## src/rtl/eros_obi_to_axil_master.sv

```systemverilog
// OBI subordinate to AXI4-Lite manager bridge, one transaction outstanding.
// Optional response timeout with drain of the abandoned AXI transaction: EROS_OBI_AXIL_TIMEOUT_EN.
module eros_obi_to_axil_master #(
    parameter int unsigned ADDR_WIDTH     = 32,
    parameter int unsigned DATA_WIDTH     = 32,
    parameter logic [2:0]  AXI_PROT       = 3'b000,
    parameter int unsigned TIMEOUT_CYCLES = 1024
) (
    input  logic                    clk_i,
    input  logic                    rst_i,
    input  logic                    obi_req_i,
    output logic                    obi_gnt_o,
    input  logic [ADDR_WIDTH-1:0]   obi_addr_i,
    input  logic                    obi_we_i,
    input  logic [DATA_WIDTH/8-1:0] obi_be_i,
    input  logic [DATA_WIDTH-1:0]   obi_wdata_i,
    output logic                    obi_rvalid_o,
    output logic [DATA_WIDTH-1:0]   obi_rdata_o,
    output logic                    obi_err_o,
    output logic [ADDR_WIDTH-1:0]   m_awaddr_o,
    output logic [2:0]              m_awprot_o,
    output logic                    m_awvalid_o,
    input  logic                    m_awready_i,
    output logic [DATA_WIDTH-1:0]   m_wdata_o,
    output logic [DATA_WIDTH/8-1:0] m_wstrb_o,
    output logic                    m_wvalid_o,
    input  logic                    m_wready_i,
    input  logic [1:0]              m_bresp_i,
    input  logic                    m_bvalid_i,
    output logic                    m_bready_o,
    output logic [ADDR_WIDTH-1:0]   m_araddr_o,
    output logic [2:0]              m_arprot_o,
    output logic                    m_arvalid_o,
    input  logic                    m_arready_i,
    input  logic [DATA_WIDTH-1:0]   m_rdata_i,
    input  logic [1:0]              m_rresp_i,
    input  logic                    m_rvalid_i,
    output logic                    m_rready_o,
    output logic                    timeout_o
);

`ifdef EROS_OBI_AXIL_TIMEOUT_EN
    typedef enum logic [2:0] {IDLE, WRITE, WAIT_B, READ, WAIT_R, RESP, DRAIN} state_t;
`else
    typedef enum logic [2:0] {IDLE, WRITE, WAIT_B, READ, WAIT_R, RESP} state_t;
`endif

    state_t                    state_q, state_d;
    logic [ADDR_WIDTH-1:0]     addr_q;
    logic                      we_q;
    logic [DATA_WIDTH/8-1:0]   be_q;
    logic [DATA_WIDTH-1:0]     wdata_q, rdata_q;
    logic                      err_q, aw_done_q, w_done_q, ar_done_q;
    logic                      gnt, aw_hs, w_hs, ar_hs, b_hs, r_hs, pending;
    logic                      unused_ok;
`ifdef EROS_OBI_AXIL_TIMEOUT_EN
    logic [31:0]               cnt_q;
    logic                      to_q, to_fire, rsp_done_q, busy;
`endif

    assign unused_ok = ^{m_bresp_i[0], m_rresp_i[0], TIMEOUT_CYCLES[0]};

    // After a timeout the abandoned AXI transaction is still driven until it completes.
`ifdef EROS_OBI_AXIL_TIMEOUT_EN
    assign pending = to_q && (state_q == RESP || state_q == DRAIN) && !rsp_done_q;
    assign busy    = state_q inside {WRITE, WAIT_B, READ, WAIT_R};
`else
    assign pending = 1'b0;
`endif

    assign m_awvalid_o  = we_q && !aw_done_q && (state_q == WRITE || pending);
    assign m_wvalid_o   = we_q && !w_done_q && (state_q == WRITE || pending);
    assign m_arvalid_o  = !we_q && !ar_done_q && (state_q == READ || pending);
    assign m_bready_o   = (state_q == WAIT_B) || (pending && we_q);
    assign m_rready_o   = (state_q == WAIT_R) || (pending && !we_q);
    assign m_awaddr_o   = addr_q;
    assign m_araddr_o   = addr_q;
    assign m_awprot_o   = AXI_PROT;
    assign m_arprot_o   = AXI_PROT;
    assign m_wdata_o    = wdata_q;
    assign m_wstrb_o    = be_q;

    assign aw_hs = m_awvalid_o && m_awready_i;
    assign w_hs  = m_wvalid_o && m_wready_i;
    assign ar_hs = m_arvalid_o && m_arready_i;
    assign b_hs  = m_bready_o && m_bvalid_i;
    assign r_hs  = m_rready_o && m_rvalid_i;

    assign obi_gnt_o    = gnt;
    assign obi_rvalid_o = (state_q == RESP);
    assign obi_rdata_o  = rdata_q;
    assign obi_err_o    = (state_q == RESP) && err_q;
`ifdef EROS_OBI_AXIL_TIMEOUT_EN
    assign timeout_o    = (state_q == RESP) && to_q;
`else
    assign timeout_o    = 1'b0;
`endif

    always_comb begin
        state_d = state_q;
        gnt     = 1'b0;
`ifdef EROS_OBI_AXIL_TIMEOUT_EN
        to_fire = 1'b0;
`endif
        case (state_q)
            IDLE: begin
                gnt = obi_req_i;
                if (obi_req_i) state_d = obi_we_i ? WRITE : READ;
            end
            WRITE:  if ((aw_done_q || aw_hs) && (w_done_q || w_hs)) state_d = WAIT_B;
            WAIT_B: if (b_hs) state_d = RESP;
            READ:   if (ar_hs) state_d = WAIT_R;
            WAIT_R: if (r_hs) state_d = RESP;
`ifdef EROS_OBI_AXIL_TIMEOUT_EN
            RESP:   state_d = to_q ? DRAIN : IDLE;
            DRAIN:  if (rsp_done_q || b_hs || r_hs) state_d = IDLE;
`else
            RESP:   state_d = IDLE;
`endif
            default: state_d = IDLE;
        endcase
`ifdef EROS_OBI_AXIL_TIMEOUT_EN
        // A response arriving in the final allowed cycle still wins over the timeout.
        if (busy && cnt_q == 32'(TIMEOUT_CYCLES - 1) && state_d != RESP) begin
            to_fire = 1'b1;
            state_d = RESP;
        end
`endif
    end

    always_ff @(posedge clk_i or posedge rst_i) begin
        if (rst_i) begin
            state_q   <= IDLE;
            addr_q    <= '0;
            we_q      <= 1'b0;
            be_q      <= '0;
            wdata_q   <= '0;
            rdata_q   <= '0;
            err_q     <= 1'b0;
            aw_done_q <= 1'b0;
            w_done_q  <= 1'b0;
            ar_done_q <= 1'b0;
`ifdef EROS_OBI_AXIL_TIMEOUT_EN
            cnt_q      <= '0;
            to_q       <= 1'b0;
            rsp_done_q <= 1'b0;
`endif
        end else begin
            state_q <= state_d;
            if (gnt) begin
                addr_q    <= obi_addr_i;
                we_q      <= obi_we_i;
                be_q      <= obi_be_i;
                wdata_q   <= obi_wdata_i;
                aw_done_q <= 1'b0;
                w_done_q  <= 1'b0;
                ar_done_q <= 1'b0;
            end else begin
                if (aw_hs) aw_done_q <= 1'b1;
                if (w_hs)  w_done_q  <= 1'b1;
                if (ar_hs) ar_done_q <= 1'b1;
            end
            if (state_q == WAIT_B && b_hs) begin
                rdata_q <= '0;
                err_q   <= m_bresp_i[1];
            end
            if (state_q == WAIT_R && r_hs) begin
                rdata_q <= m_rdata_i;
                err_q   <= m_rresp_i[1];
            end
`ifdef EROS_OBI_AXIL_TIMEOUT_EN
            if (gnt) begin
                cnt_q      <= '0;
                to_q       <= 1'b0;
                rsp_done_q <= 1'b0;
            end else if (busy) begin
                cnt_q <= cnt_q + 32'd1;
            end
            if (to_fire) begin
                rdata_q <= DATA_WIDTH'(32'hDEAD_BEEF);
                err_q   <= 1'b1;
                to_q    <= 1'b1;
            end
            if (pending && (b_hs || r_hs)) rsp_done_q <= 1'b1;
`endif
        end
    end

endmodule
```

## config.mk

```make
export PLATFORM = asap7
export DESIGN_NAME = eros_obi_to_axil_master
export DESIGN_NICKNAME = d
export VERILOG_FILES = /design/src/rtl/eros_obi_to_axil_master.sv
export SDC_FILE = /design/constraint.sdc
export NUM_CORES = 1
export LEC_CHECK = 0
export BUFFER_PORTS_ARGS = -buffer_cell BUFx4_ASAP7_75t_R
export CORE_ASPECT_RATIO = 0.7
export CORE_MARGIN = 3
export CORE_UTILIZATION = 53
export CORNER = WC
export DETAILED_ROUTE_END_ITERATION = 12
export PLACE_DENSITY = 0.95
export SETUP_SLACK_MARGIN = 5.0
export SKIP_LAST_GASP = 1
export SYNTH_ARGS = -nofsm -noshare
export SYNTH_HDL_FRONTEND = slang
export SYNTH_SLANG_ARGS = --single-unit
```

## constraint.sdc

```tcl
# times in ps, capacitances in fF
create_clock -name clk_i -period 1240 [get_ports clk_i]
set_input_delay 124 -clock clk_i [delete_from_list [all_inputs] [get_ports clk_i]]
set_output_delay 124 -clock clk_i [all_outputs]
set_load 2 [all_outputs]
```

==> out/metrics.csv <==
metric,value,unit
rsz0062_at_grt,no,
synth_area,74.43,um2
die_w,20.16,um
cts.sinks,108,
cp_data_arrival_time,591,ps
skew,6.282,ps
seq_area_frac_synth,55.00,%
drt-initial-drc-count,225,
grt_pass1_wl,3.258,mm
cp_max_fo,34,
finalSetupViolCount,0,
worst_ir_drop_vdd,1.469,mV
area_growth,36.04,%
antennaDiodeCount,0,
switching_share,35.01,%
dieArea,320.9,um2
cts_setup_buffers,0,
netlist_instances,532,
timing.rr.end,m_araddr_o[27],
drive_above_1_share,52.33,%
period_minus_slack,714.7,ps
wire_per_inst,2.590,um
dp_hpwl,1.899,mm
firstDrtPassIters,4,
synth_area_leaders,"DFFASRHQNx1 (55%), OA21x2 (10%), BUFx2 (8.8%)",
min_period_over_period,57.63,%
coreArea,133.2,um2
cts_tree,done,
slew_headroom,13.67,%
p_leak,1089,nW
htree_levels,3,
power_switching,146.8,uW
r2r_setup_slack,594,ps
cts_resized,0,
finalWirelength,2.290,mm
synthArstFlopShare,100.0,%
avgViaCountPerCell,6.324,
ys_types,30,
port_buffers,250,
via_count,5590,
fillers,625,
numCtsBuffers,9,
whs,67.62,ps
fp.dieH,15.92,um
clkSlewWorstSetupHoldPaths,43,ps
hold_path.class,in -> async,
grt_usage,8.326,%
worstSetupStartpoint,state_q[1],
grt_pass1_vias,5397,
synth_area_per_cell,0.1399,um2
pwr-share-comb,56.7,%
cts_root_buf,BUFx4,
fmaxAchievable,1399,MHz
finalWeightedCongestion,0.5632,
finalSetupTns,0,ps
power.share.clock,8.7,%
internal_power,271.4,uW
grt_max_degree,60,
cts-hold-fix-buffers,0,
status,"complete, no violations",
cts_max_path_buffers,2,
yosysTopAreaCellShare,55.00,%
p_per_area,4140,nW/um2
reg2regPathDepth,5,
insertion_delay,95,ps
ioPinCount,260,
cp.required,1116,ps
drc,0,
worst_pin_slew,276.3,ps
endpoint,obi_gnt_o,
final_core_util,76.03,%
layout.nets,925,
synth_warnings,1,
ant_nets,0,
startpoint_type,flop,
path_class,reg -> out,
power_frac_seq,34.6,%
endpoint_kind,output pin,
reg2reg_from,state_q[1],
synth_top_area_cell,DFFASRHQNx1,
grt_overflow_total,0,
regArea,40.94,um2
slew_violations,0,
hold_viol,0,
multiInputGateArea,21.20,um2
fp-row-count,35,
start_util,55.88,%
synth_seq_cells,108,
cap_violations,0,
ys.flop_type,DFFASRHQNx1,
## worst max-delay path, cell delays in order, from the launching register on
cell	delay, ps
DFFASRHQNx1	158
AND3x1	55
NAND2x2	86
INVx3	104
BUFx4	78
## power groups by stage
stage	logic (mW)	registers (mW)	clock network, mW
4_1_cts	0.241	0.145	0.0371
3_5_place_dp	0.240	0.148	0
3_3_place_gp	0.236	0.147	0
6_report	0.238	0.145	0.0366
2_1_floorplan	0.161	0.143	0
5_1_grt	0.250	0.147	0.0394
## cells in the mapped netlist, types with 2 or more instances
| master | n |
|---|---|
| AO21x1 | 2 |
| AND2x2 | 6 |
| OR2x2 | 70 |
| AND4x1 | 4 |
| NAND2x1 | 2 |
| OA21x2 | 75 |
| AND3x1 | 4 |
| INVx1 | 111 |
| AO32x1 | 32 |
| NOR2x1 | 4 |
| BUFx3 | 6 |
| BUFx2 | 90 |
| INVx2 | 2 |
| DFFASRHQNx1 | 108 |
## per-layer routing
metal / wire (um) / vias to the layer above / global-route usage, %
M4: 541 / 135 / 9.530
M7: 0 / - / 0
M5: 248 / 0 / 5.008
M6: 0 / 0 / 0
M3: 865 / 523 / 13.49
M2: 635 / 2901 / 13.99
M1: - / 2031 / -
## through the flow
stage / power [mW] / instance area (um2) / instances / setup slack [ps]
floorplan: 0.3042 / 79.37 / 645 / 607.5
global route: 0.4361 / 101.3 / 884 / 498.8
detailed placement: 0.3877 / 99.99 / 871 / 608.9
global placement: 0.3829 / 99.99 / 871 / 623.5
finish: 0.4193 / 101.3 / 884 / 525.3
CTS: 0.4234 / 101.3 / 884 / 524.4
## how the worst min path moves through the flow
stage	endpoint	slack, ps	cells past startpoint
after floorplan	aw_done_q	109	2
after global placement	obi_rdata_o[5]	99	2
after detailed placement	obi_rdata_o[12]	100	2
after CTS	err_q	64	2
after global routing	err_q	59	2
final	obi_rdata_o[11]	68	2
## cell type report
class | instances | area share, %
clock buffers | 9 | 0.9071
clock inverters | 4 | 0.3456
inverters | 113 | 4.968
multi-input cells | 212 | 20.94
flip-flops and latches | 108 | 40.43
well taps | 70 | 2.016
tie cells | 115 | 4.968
repair buffers | 253 | 25.43
## logic make-up (layout without fill, tap and decap cells)
logic type	Yosys count	after routing	share of synthesized area, %
buffers and inverters	210	379	16.40
AO/OA/AOI/OAI	115	115	16.61
flip-flops	108	108	55.00
AND/OR/NAND/NOR	97	97	11.87
other	2	115	0.1175
## cell usage in the layout (no fill, tap or decap), types with 2 or more instances in the layout
cell / count
AO32x1: 32
AND2x2: 6
AO21x1: 2
NAND2x1: 2
BUFx4: 259
OR2x2: 70
TIEHIx1: 108
NOR2x1: 4
BUFx2: 2
TIELOx1: 7
INVx1: 110
INVx3: 3
DFFASRHQNx1: 108
AND4x1: 4
OA21x2: 75
INVx4: 2
AND3x1: 4
## state kept, by name, summed over array words and instances (netlist names)
name,flops
err_q,1
m_wstrb_o,4
we_q,1
state_q,3
w_done_q,1
m_wdata_o,32
aw_done_q,1
obi_rdata_o,32
m_araddr_o,32
ar_done_q,1
No activity file was read; power rests on OpenSTA's default activity.
